### config.mk
export PLATFORM = asap7
export DESIGN_NAME = sobel_stream
export DESIGN_NICKNAME = d
export VERILOG_FILES = /design/src/rtl/sobel_pkg.sv /design/src/rtl/sobel_linebuf.sv /design/src/rtl/sobel_stream.sv
export SDC_FILE = /design/constraint.sdc
export NUM_CORES = 2
export LEC_CHECK = 0
export ABC_CLOCK_PERIOD_IN_PS = 1210
export BUFFER_PORTS_ARGS = -buffer_cell BUFx2_ASAP7_75t_R
export CAP_MARGIN = 30
export CORE_MARGIN = 0.75
export CORE_UTILIZATION = 42
export CORNER = BC
export DETAILED_ROUTE_END_ITERATION = 12
export SETUP_SLACK_MARGIN = 10.0
export SLEW_MARGIN = 15
export SYNTH_ARGS = -nofsm -noshare
export SYNTH_HDL_FRONTEND = slang
export SYNTH_SLANG_ARGS = --single-unit
### constraint.sdc
# times in ps, capacitances in fF
create_clock -name clk -period 1210 [get_ports clk]
set_input_delay 60.5 -clock clk [delete_from_list [all_inputs] [get_ports clk]]
set_output_delay 60.5 -clock clk [all_outputs]
set_load 1 [all_outputs]
### src/rtl/sobel_pkg.sv
// Shared types, mode encodings and gray conversion for the Sobel stream.
package sobel_pkg;

    typedef enum logic [1:0] {
        FILL  = 2'd0,
        RUN   = 2'd1,
        FLUSH = 2'd2
    } state_t;

    localparam logic [1:0] MODE_MAG    = 2'd0;
    localparam logic [1:0] MODE_THRESH = 2'd1;
    localparam logic [1:0] MODE_GRAY   = 2'd2;

    // Widest channel the gray helper handles; PIX_W must not exceed it.
    localparam int PIX_W_MAX  = 16;
    // Signed gradient needs PIX_W+3 bits, |gx|+|gy| needs PIX_W+4.
    localparam int GRAD_EXTRA = 3;
    localparam int MAG_EXTRA  = 4;

    // Shift-add luma approximation, saturated to pw bits.
    function automatic logic [PIX_W_MAX-1:0] rgb2gray(
        input logic [PIX_W_MAX-1:0] r,
        input logic [PIX_W_MAX-1:0] g,
        input logic [PIX_W_MAX-1:0] b,
        input int                   pw
    );
        logic [PIX_W_MAX:0] s;
        logic [PIX_W_MAX:0] lim;
        s = ({1'b0, r} >> 2) + ({1'b0, r} >> 5) + ({1'b0, g} >> 1)
          + ({1'b0, g} >> 4) + ({1'b0, b} >> 4) + ({1'b0, b} >> 5);
        lim = ((PIX_W_MAX+1)'(1) << pw) - (PIX_W_MAX+1)'(1);
        return (s > lim) ? lim[PIX_W_MAX-1:0] : s[PIX_W_MAX-1:0];
    endfunction

endpackage

### src/rtl/sobel_linebuf.sv
// Single-port line buffer: synchronous read of the old word, then write, on en.
module sobel_linebuf #(
    parameter  int DEPTH = 160,
    parameter  int W     = 8,
    localparam int AW    = $clog2(DEPTH)
) (
    input  logic          clk,
    input  logic          en,
    input  logic [AW-1:0] addr,
    input  logic [W-1:0]  wdata,
    output logic [W-1:0]  rdata
);

    logic [W-1:0] mem [DEPTH];

    // Read-before-write at the shared address; output holds while en is low.
    always_ff @(posedge clk) begin
        if (en) begin
            rdata     <= mem[addr];
            mem[addr] <= wdata;
        end
    end

endmodule

### src/rtl/sobel_stream.sv
// Streaming 3x3 Sobel edge detector with two line buffers and a one-stage output.
module sobel_stream
    import sobel_pkg::*;
#(
    parameter int IMG_W = 160,
    parameter int IMG_H = 120,
    parameter int PIX_W = 8
) (
    input  logic             clk,
    input  logic             rst_n,
    input  logic             s_valid,
    output logic             s_ready,
    input  logic [PIX_W-1:0] s_r,
    input  logic [PIX_W-1:0] s_g,
    input  logic [PIX_W-1:0] s_b,
    output logic             m_valid,
    input  logic             m_ready,
    output logic [PIX_W-1:0] m_pix,
    output logic             m_sof,
    output logic             m_eol,
    input  logic [1:0]       cfg_mode,
    input  logic [PIX_W-1:0] cfg_thresh
);

    localparam int CW = $clog2(IMG_W);
    localparam int RW = $clog2(IMG_H);
    localparam int SW = PIX_W + 2;
    localparam int GW = PIX_W + GRAD_EXTRA;
    localparam int MW = PIX_W + MAG_EXTRA;

    state_t                     state, state_nxt;
    logic [CW-1:0]              icol, ocol, ptr;
    logic [RW-1:0]              irow, orow;
    logic [1:0]                 mode_q;
    logic [PIX_W-1:0]           thr_q;
    logic                       out_free, acc, adv, emit, out_done, border;
    logic [PIX_W-1:0]           gray_in, pix_edge, pix_new;
    logic [1:0][PIX_W-1:0]      lb_wdata, lb_rdata;
    logic [2:0][1:0][PIX_W-1:0] win;   // [row][0=left,1=centre]
    logic [2:0][PIX_W-1:0]      rcol;  // right column, arrives combinationally
    logic [SW-1:0]              sx_r, sx_l, sy_b, sy_t;
    logic signed [GW-1:0]       gx, gy;
    logic [MW-1:0]              ax, ay, mag;

    assign out_free = !m_valid || m_ready;
    assign s_ready  = (state != FLUSH) && out_free;
    assign acc      = s_valid && s_ready;
    assign out_done = (orow == '0) && (ocol == '0);
    // FLUSH keeps the window moving on zero dummies until every output has left.
    assign adv      = (state == FLUSH) ? (!out_done && out_free) : acc;
    assign emit     = adv && (state != FILL);
    assign gray_in  = (state == FLUSH) ? '0
                    : PIX_W'(rgb2gray(PIX_W_MAX'(s_r), PIX_W_MAX'(s_g), PIX_W_MAX'(s_b), PIX_W));

    // lb0 holds the previous row, lb1 the row before; lb1 is fed from lb0's output.
    assign lb_wdata[0] = gray_in;
    assign lb_wdata[1] = lb_rdata[0];

    // The registered read adds one pixel of delay, so the ring walks IMG_W-1 slots.
    for (genvar i = 0; i < 2; i++) begin : g_lb
        sobel_linebuf #(.DEPTH(IMG_W), .W(PIX_W)) u_lb (
            .clk   (clk),
            .en    (adv),
            .addr  (ptr),
            .wdata (lb_wdata[i]),
            .rdata (lb_rdata[i])
        );
    end

    assign rcol[0] = lb_rdata[1];
    assign rcol[1] = lb_rdata[0];
    assign rcol[2] = gray_in;

    assign sx_r = SW'(rcol[0])   + (SW'(rcol[1])   << 1) + SW'(rcol[2]);
    assign sx_l = SW'(win[0][0]) + (SW'(win[1][0]) << 1) + SW'(win[2][0]);
    assign sy_b = SW'(win[2][0]) + (SW'(win[2][1]) << 1) + SW'(rcol[2]);
    assign sy_t = SW'(win[0][0]) + (SW'(win[0][1]) << 1) + SW'(rcol[0]);
    assign gx   = $signed(GW'(sx_r)) - $signed(GW'(sx_l));
    assign gy   = $signed(GW'(sy_b)) - $signed(GW'(sy_t));
    assign ax   = gx[GW-1] ? MW'(-gx) : MW'(gx);
    assign ay   = gy[GW-1] ? MW'(-gy) : MW'(gy);
    assign mag  = ax + ay;

    assign border   = (orow == '0) || (orow == RW'(IMG_H-1)) || (ocol == '0) || (ocol == CW'(IMG_W-1));
    assign pix_edge = border ? '0 : ((mag[MW-1:PIX_W] != '0) ? '1 : mag[PIX_W-1:0]);

    // Output pixel selection by the frame's latched mode.
    always_comb begin
        pix_new = '0;
        case (mode_q)
            MODE_MAG:    pix_new = pix_edge;
            MODE_THRESH: pix_new = (!border && (mag >= MW'(thr_q))) ? '1 : '0;
            MODE_GRAY:   pix_new = win[1][1];
            default:     pix_new = pix_edge;
        endcase
    end

    // Next-state logic for the fill / run / flush sequence.
    always_comb begin
        state_nxt = state;
        case (state)
            FILL:    if (acc && irow == RW'(1) && icol == '0) state_nxt = RUN;
            RUN:     if (acc && irow == RW'(IMG_H-1) && icol == CW'(IMG_W-1)) state_nxt = FLUSH;
            FLUSH:   if (out_done && out_free) state_nxt = FILL;
            default: state_nxt = FILL;
        endcase
    end

    // State, counters, config latch and window shift.
    always_ff @(posedge clk or negedge rst_n) begin
        if (!rst_n) begin
            state  <= FILL;
            icol   <= '0;
            irow   <= '0;
            ocol   <= '0;
            orow   <= '0;
            ptr    <= '0;
            mode_q <= '0;
            thr_q  <= '0;
            win    <= '0;
        end else begin
            state <= state_nxt;
            if (acc) begin
                if (icol == '0 && irow == '0) begin
                    mode_q <= cfg_mode;
                    thr_q  <= cfg_thresh;
                end
                icol <= (icol == CW'(IMG_W-1)) ? '0 : icol + CW'(1);
                if (icol == CW'(IMG_W-1))
                    irow <= (irow == RW'(IMG_H-1)) ? '0 : irow + RW'(1);
            end
            if (emit) begin
                ocol <= (ocol == CW'(IMG_W-1)) ? '0 : ocol + CW'(1);
                if (ocol == CW'(IMG_W-1))
                    orow <= (orow == RW'(IMG_H-1)) ? '0 : orow + RW'(1);
            end
            if (adv) begin
                ptr <= (ptr == CW'(IMG_W-2)) ? '0 : ptr + CW'(1);
                for (int r = 0; r < 3; r++) begin
                    win[r][0] <= win[r][1];
                    win[r][1] <= rcol[r];
                end
            end
        end
    end

    // Single output stage; holds its contents while downstream stalls.
    always_ff @(posedge clk or negedge rst_n) begin
        if (!rst_n) begin
            m_valid <= 1'b0;
            m_pix   <= '0;
            m_sof   <= 1'b0;
            m_eol   <= 1'b0;
        end else if (emit) begin
            m_valid <= 1'b1;
            m_pix   <= pix_new;
            m_sof   <= out_done;
            m_eol   <= (ocol == CW'(IMG_W-1));
        end else if (m_ready) begin
            m_valid <= 1'b0;
        end
    end

endmodule

# --- Word level (Yosys, flattened, before mapping) ---
# Memory sizes are Yosys's and may differ from the RTL's. A register that Yosys moved wholly into a read port is not among the register bits.
# Index checks and enable logic that the tools add are counted.
op_classes:
  bitwise: 0
  reduce_logical: 31
  eq_ne: 14
  n_shift: 0
  n_lt_le_gt_ge: 2
  multipliers: 0
  addsub: 23
  muxes: 22
  div_mod_pow: 0
op_table:
  columns: ["cell", "count"]
  rows:
  - ["$mux W8", 8]
  - ["$add A10 B8 Y10", 4]
  - ["$add A8 B9 Y10", 4]
  - ["$add A8 B1 Y8 const B", 3]
  - ["$eq A8 B8 Y1 const B", 3]
  - ["$mux W12", 2]
  - ["$neg A11 Y12", 2]
  - ["$sub A10 B10 Y11", 2]
  - ["$logic_not A8 Y1", 2]
  - ["$pmux W8 S2", 1]
  - ["$add A7 B1 Y7 const B", 2]
  - ["$eq A7 B7 Y1 const B", 2]
  - ["$logic_not A7 Y1", 2]
  - ["$mux W7", 2]
  - ["$add A12 B12 Y12", 1]
  - ["$ge A12 B8 Y1", 1]
  - ["$logic_and A1 B1 Y1", 12]
  - ["$add A10 B3 Y11", 1]
  - ["$gt A11 B8 Y1 const B", 1]
  - ["$add A9 B4 Y10", 1]
  - ["$add A8 B4 Y9", 1]
  - ["$add A7 B7 Y8", 1]
  - ["$add A6 B3 Y7", 1]
  - ["$eq A7 B1 Y1 const B", 1]
  - ["14 further kinds", 32]
totals:
  out_inout_bits: 12
  mem_bits_ro: 0
  ramBits: 2560
  latch_bits: 0
  word_cells: 112
  n_memories: 2
  ff_bits: 109
  in_bits: 38
mem_list:
  columns: ["name", "words", "word_bits", "read_ports", "rd_ports_with_merged_regs", "write_ports", "line", "rtl"]
  rows:
  - ["g_lb[0].u_lb.mem", 160, 8, 1, 1, 1, "sobel_linebuf.sv:14", "logic [W-1:0] mem [DEPTH];"]
  - ["g_lb[1].u_lb.mem", 160, 8, 1, 1, 1, "sobel_linebuf.sv:14", null]

# --- Longest topological paths before layout ---
depth:
  word_depth: 17
  depth_mapped: 36
  depth_no_buf: 33

# --- By module ---
# From an unflattened synthesis, not the netlist that was laid out.
unflattened:
  cells_unflattened: 14845
  area_unflattened_um2: 1870.774
by_module_without_submodules:
  columns: ["module", "seq_area_each_um2", "n_inst", "area_each_um2", "cells_each"]
  rows:
  - ["sobel_linebuf", 375.581, 2, 874.188, 6977]
  - ["sobel_stream", 41.320, 1, 122.399, 891]

# --- Worst setup path after synthesis ---
# OpenSTA, ideal clock, no wires.
synth_timing:
  path_type: "input to register"
  start: "input s_g[4]"
  end: "register m_pix[6]"
  required_ps: 1204.1
  cell_stages: 32
  setup_ps: 5.9
  path_slack_ps: 282.1
  arrival_ps: 922.0
  n_path_buf: 2
  cell_sequence: "INVx1 -> FAx1 -> INVx1 -> FAx1 -> FAx1 -> MAJx2 -> MAJx2 -> MAJx2 -> MAJx2 -> AOI21x1 -> BUFx2 -> INVx1 -> FAx1 -> FAx1 -> INVx1 -> FAx1 -> XOR2x2 -> AND4x2 -> AO32x1 -> AO21x2 -> BUFx6f -> NOR2x1 -> XNOR2x2 -> FAx1 -> MAJx2 -> AO221x1 -> AND3x1 -> OA21x2 -> MAJx2 -> OR3x1 -> AO21x2 -> OA211x2"
synth_between:
  elab_chain_cells: 16
  elab_cells_between_ends: 23
  classes_between: "add/sub (11); order compare (2); mux (8); reduce/logical (2)"
synth_rtl:
  columns: ["element", "line", "rtl"]
  rows:
  - ["start, declared", "sobel_stream.sv:14", "input logic [PIX_W-1:0] s_g,"]
  - ["$add A7 B7 Y8", "sobel_pkg.sv:29", "s = ({1'b0, r} >> 2) + ({1'b0, r} >> 5) + ({1'b0, g} >> 1)"]
  - ["$add A8 B4 Y9 (*)", "sobel_pkg.sv:30", "+ ({1'b0, g} >> 4) + ({1'b0, b} >> 4) + ({1'b0, b} >> 5);"]
  - ["$add A9 B4 Y10 (*)", "sobel_pkg.sv:30", null]
  - ["$add A10 B3 Y11 (*)", "sobel_pkg.sv:30", null]
  - ["$gt A11 B8 Y1", "sobel_pkg.sv:32", "return (s > lim) ? lim[PIX_W_MAX-1:0] : s[PIX_W_MAX-1:0];"]
  - ["$mux W8 (*)", "sobel_pkg.sv:32", null]
  - ["$mux W8 (*)", "sobel_stream.sv:52", "assign gray_in = (state == FLUSH) ? '0"]
  - ["named net g_lb[0].u_lb.wdata[7]", "sobel_linebuf.sv:10", "input logic [W-1:0] wdata,"]
  - ["$add A10 B8 Y10 (on tied branches)", "sobel_stream.sv:74, sobel_stream.sv:76", null]
  - ["$sub A10 B10 Y11 (on tied branches)", "sobel_stream.sv:78, sobel_stream.sv:79", null]
  - ["$neg A11 Y12 (on tied branches)", "sobel_stream.sv:80, sobel_stream.sv:81", null]
  - ["$mux W12 (on tied branches)", "sobel_stream.sv:80, sobel_stream.sv:81", null]
  - ["$add A12 B12 Y12 (*)", "sobel_stream.sv:82", "assign mag = ax + ay;"]
  - ["$ge A12 B8 Y1 / $reduce_bool A4 Y1 (equally long branches)", "sobel_stream.sv:92, sobel_stream.sv:85", null]
  - ["$logic_and A1 B1 Y1 / $mux W8 (equally long branches)", "sobel_stream.sv:92, sobel_stream.sv:85", null]
  - ["$mux W8 (on tied branches)", "sobel_stream.sv:92, sobel_stream.sv:85", null]
  - ["$pmux W8 S2 (*)", "sobel_stream.sv:90", "case (mode_q)"]
  - ["end signal, assigned", "sobel_stream.sv:156", "m_pix <= pix_new;"]
  - ["end, declared", "sobel_stream.sv:18", "output logic [PIX_W-1:0] m_pix,"]
# The timed path passes the listed nets; every way through them passes the cells marked *.
# A chain may end at the register's enable or synchronous reset.

# --- Final worst setup path ---
layout_timing:
  start: "input s_g[4]"
  end: "register m_pix[1]"
layout_between:
  elab_chain_cells: 16
  elab_cells_between_ends: 23
  classes_between: "add/sub (11); order compare (2); mux (8); reduce/logical (2)"
layout_rtl:
  columns: ["element", "line"]
  rows:
  - ["$add A7 B7 Y8", "sobel_pkg.sv:29"]
  - ["$add A8 B4 Y9 (*)", "sobel_pkg.sv:30"]
  - ["$add A9 B4 Y10 (*)", "sobel_pkg.sv:30"]
  - ["$add A10 B3 Y11 (*)", "sobel_pkg.sv:30"]
  - ["$gt A11 B8 Y1", "sobel_pkg.sv:32"]
  - ["$mux W8 (*)", "sobel_pkg.sv:32"]
  - ["$mux W8 (*)", "sobel_stream.sv:52"]
  - ["$add A10 B8 Y10 (on tied branches)", "sobel_stream.sv:74, sobel_stream.sv:76"]
  - ["$sub A10 B10 Y11 (on tied branches)", "sobel_stream.sv:78, sobel_stream.sv:79"]
  - ["$neg A11 Y12 (on tied branches)", "sobel_stream.sv:80, sobel_stream.sv:81"]
  - ["$mux W12 (on tied branches)", "sobel_stream.sv:80, sobel_stream.sv:81"]
  - ["$add A12 B12 Y12 (*)", "sobel_stream.sv:82"]
  - ["$ge A12 B8 Y1 / $reduce_bool A4 Y1 (equally long branches)", "sobel_stream.sv:92, sobel_stream.sv:85"]
  - ["$logic_and A1 B1 Y1 / $mux W8 (equally long branches)", "sobel_stream.sv:92, sobel_stream.sv:85"]
  - ["$mux W8 (on tied branches)", "sobel_stream.sv:92, sobel_stream.sv:85"]
  - ["$pmux W8 S2 (*)", "sobel_stream.sv:90"]
# Every way passes the cells marked *; elsewhere a longest branch is shown, timed or not.

==> results.cfg <==
[status]
run_status = completed

[logic_synthesis]
synth_ff_type = DFFHQNx1
yosysSeqAreaShare_pct = 41.74
syn-cell-area_sq_um = 1898
synth_area_per_cell_sq_um = 0.1240
synth_cell_types = 48
synth_top_area_cell = DFFHQNx1
synthArstFlopShare_pct = 4.060
ys_seq_elements = 2685
yosysWarnings = 1
ys_top_cells_by_area = DFFHQNx1 (40%), NAND2x1 (12%), OA211x2 (7.9%)
synth_top_cell_area_share_pct = 39.57
netlist_instances = 15320

[clocking]
cts_setup_buffers = 0
cts_tree = built
cts.clk_slew.worst_paths_ps = 13
numCtsBuffers = 150
htreeDepth = 4
insertion_delay_ps = 104
cts.sinks = 2685
clk_path_buf_depth = 4
root_buffer = BUFx16f

[setup_path]
cp-startpoint = s_g[4]
reg2reg_from = state[0]
cp_max_fo = 38
cp-start-kind = input port
worstPathArrival_ps = 1049
endpoint = m_pix[1]
rrSetupSlack_ps = 385
reg2reg_depth = 25
cpMostUsedCell = FAx1
slowest_delay_ps = 117
cp-end-kind = flop
critPathKind = in -> reg
critical_path_required_ps = 1294
slowest_stage = FAx1
r2r-end = m_pix[1]

[timing]
finalClockSkew_ps = 12.05
fin_crit_sh_pct = 79.76
holdWs_ps = 11.20
relSlewSlack_pct = 3.452
rsz0062_at_grt = false
worstMarginPinSlew_ps = 309.0
setup_violations = 0
max_freq_mhz = 1036
final_max_slew_viol_count = 0
period_needed_ps = 965.1
tns_ps = 0
finalHoldViolCount = 0

[floorplanning]
die_x_um = 68.73
die_y_um = 68.73
die-area_sq_um = 4724
core_sq_um = 4498
rows = 248
pin_count = 50
initial_core_util_pct = 42.21

[layout]
nFillCells = 22100
syn2layout_area_growth_pct = 2.585
final_util_pct = 43.30
nNetsFinal = 14670
layout-drive-gt1-share_pct = 27.74
layout_common_cells = NAND2x1 (2,672), DFFHQNx1 (2,568), AO21x1 (1,555), OA21x2 (1,429), INVx1 (1,422)
finish.instance_area_sq_um = 1948
num_antenna_cells = 0
final_common_cell = NAND2x1

[place]
post_dp_cell_area_sq_um = 1851
gp_congestion = 0.5820
io_buffer_count = 42
place_hpwl_um = 30280

[pwr]
power_mw = 18.45
power_density_nw_per_um2 = 9472
leakage_nw = 1381
ir_drop_mv = 22.52

[global_routing]
grt_pass1_vias = 107900
grt_pass1_wl_um = 70810
grt-ovfl-total = 0
grt_use_total_pct = 12.25
grt_max_degree = 130

[drt]
drcViolationCount = 0
dr.pass1.iters = 4
vias = 132100
first_iter_violations = 3013
wl_per_cell_um = 3.272
vias_per_cell = 8.568
totalWireLength_um = 50450
ant_nets = 0

[flow_run]
maxCapViolations = 0

[hold_path]
hold_path_class = in -> async
-- logic make-up (layout without fill, tap and decap cells) --
logic type      after synthesis  after routing  synth area share (%)
buf+inv                    2742           1991                 8.337
compound gates             4413           4413                 23.72
other cells                   1            109              0.002304
simple gates               5286           5286                 24.46
xor+xnor                     83             83                0.7019
flops                      2685           2685                 41.74
fa+ha+maj                   106            106                 1.036
-- layer usage --
layer  GRT usage, %  routed length [um]
M7                0                   0
M6                0                   7
M5            1.376                 787
M4            2.524                4760
M3            25.31               24580
M2            30.22               20310
-- critical path, delay by kind of cell --
| kind | cells | cell delay, ps |
|---|---|---|
| compound gates | 5 | 136 |
| buf+inv | 6 | 87 |
| xor+xnor | 4 | 120 |
| fa+ha+maj | 11 | 496 |
| simple gates | 6 | 118 |
-- through the flow --
stage                     instances  setup slack [ps]
after global routing          15420             222.0
after floorplan               15420             282.1
after CTS                     15400             273.8
after global placement        15070             154.1
after detailed placement      15070             151.4
final                         15420             244.9
-- final cells by class --
type	count	area [sq um]	share of cell area, %
inverter	1439	63.39	3.255
clock buffer	239	81.75	4.198
clock inverter	33	4.403	0.2261
tap	746	21.75	1.117
timing repair buffer	280	30.36	1.559
multi-input combinational	9888	948.4	48.70
tie	109	4.768	0.2448
sequential	2685	792.7	40.70
-- synth_stat cells (27+ instances only) --
cell type,instances
AND2x2,582
AND3x1,522
AO21x1,1555
AO32x1,42
BUFx2,1298
DFFASRHQNx1,109
DFFHQNx1,2576
FAx1,79
INVx1,1438
MAJx2,27
NAND2x1,2672
NOR2x1,739
OA211x2,1281
OA21x2,1429
OAI21x1,48
OR2x2,60
OR3x1,633
XNOR2x2,49
XOR2x2,33
-- state kept, by name, indices dropped and copies added (netlist names) --
name	count
m_pix	8
m_sof	1
m_eol	1
mode_q	2
ptr	8
thr_q	8
m_valid	1
ocol	8
icol	8
g_lb.u_lb.rdata	16
win	48
orow	7
irow	7
g_lb.u_lb.mem	2560
state	2
-- worst min path at each step --
| stage | start | to | slack, ps | cells past startpoint |
|---|---|---|---|---|
| finish | rst_n | ocol[2] | 11 | 5 |
| detailed placement | m_eol | m_eol | 39 | 1 |
| global placement | m_eol | m_eol | 38 | 1 |
| CTS | s_g[7] | win[47] | 1 | 4 |
| floorplan | m_eol | m_eol | 37 | 1 |
| global route | rst_n | ocol[2] | 1 | 5 |
-- where the power goes --
group / internal [mW] / switching [mW] / total (mW)
clock network: 2.02 / 1.29 / 3.31
registers: 4.40 / 0.409 / 4.81
logic: 4.96 / 5.36 / 10.3
total: 11.4 / 7.06 / 18.4
-- timing repair --
action                                 in CTS  in global routing
resized for setup                           0                  0
hold buffers                               60                  0
endpoints found under the hold margin      74                  0
Power figures use the tool's default switching activity.
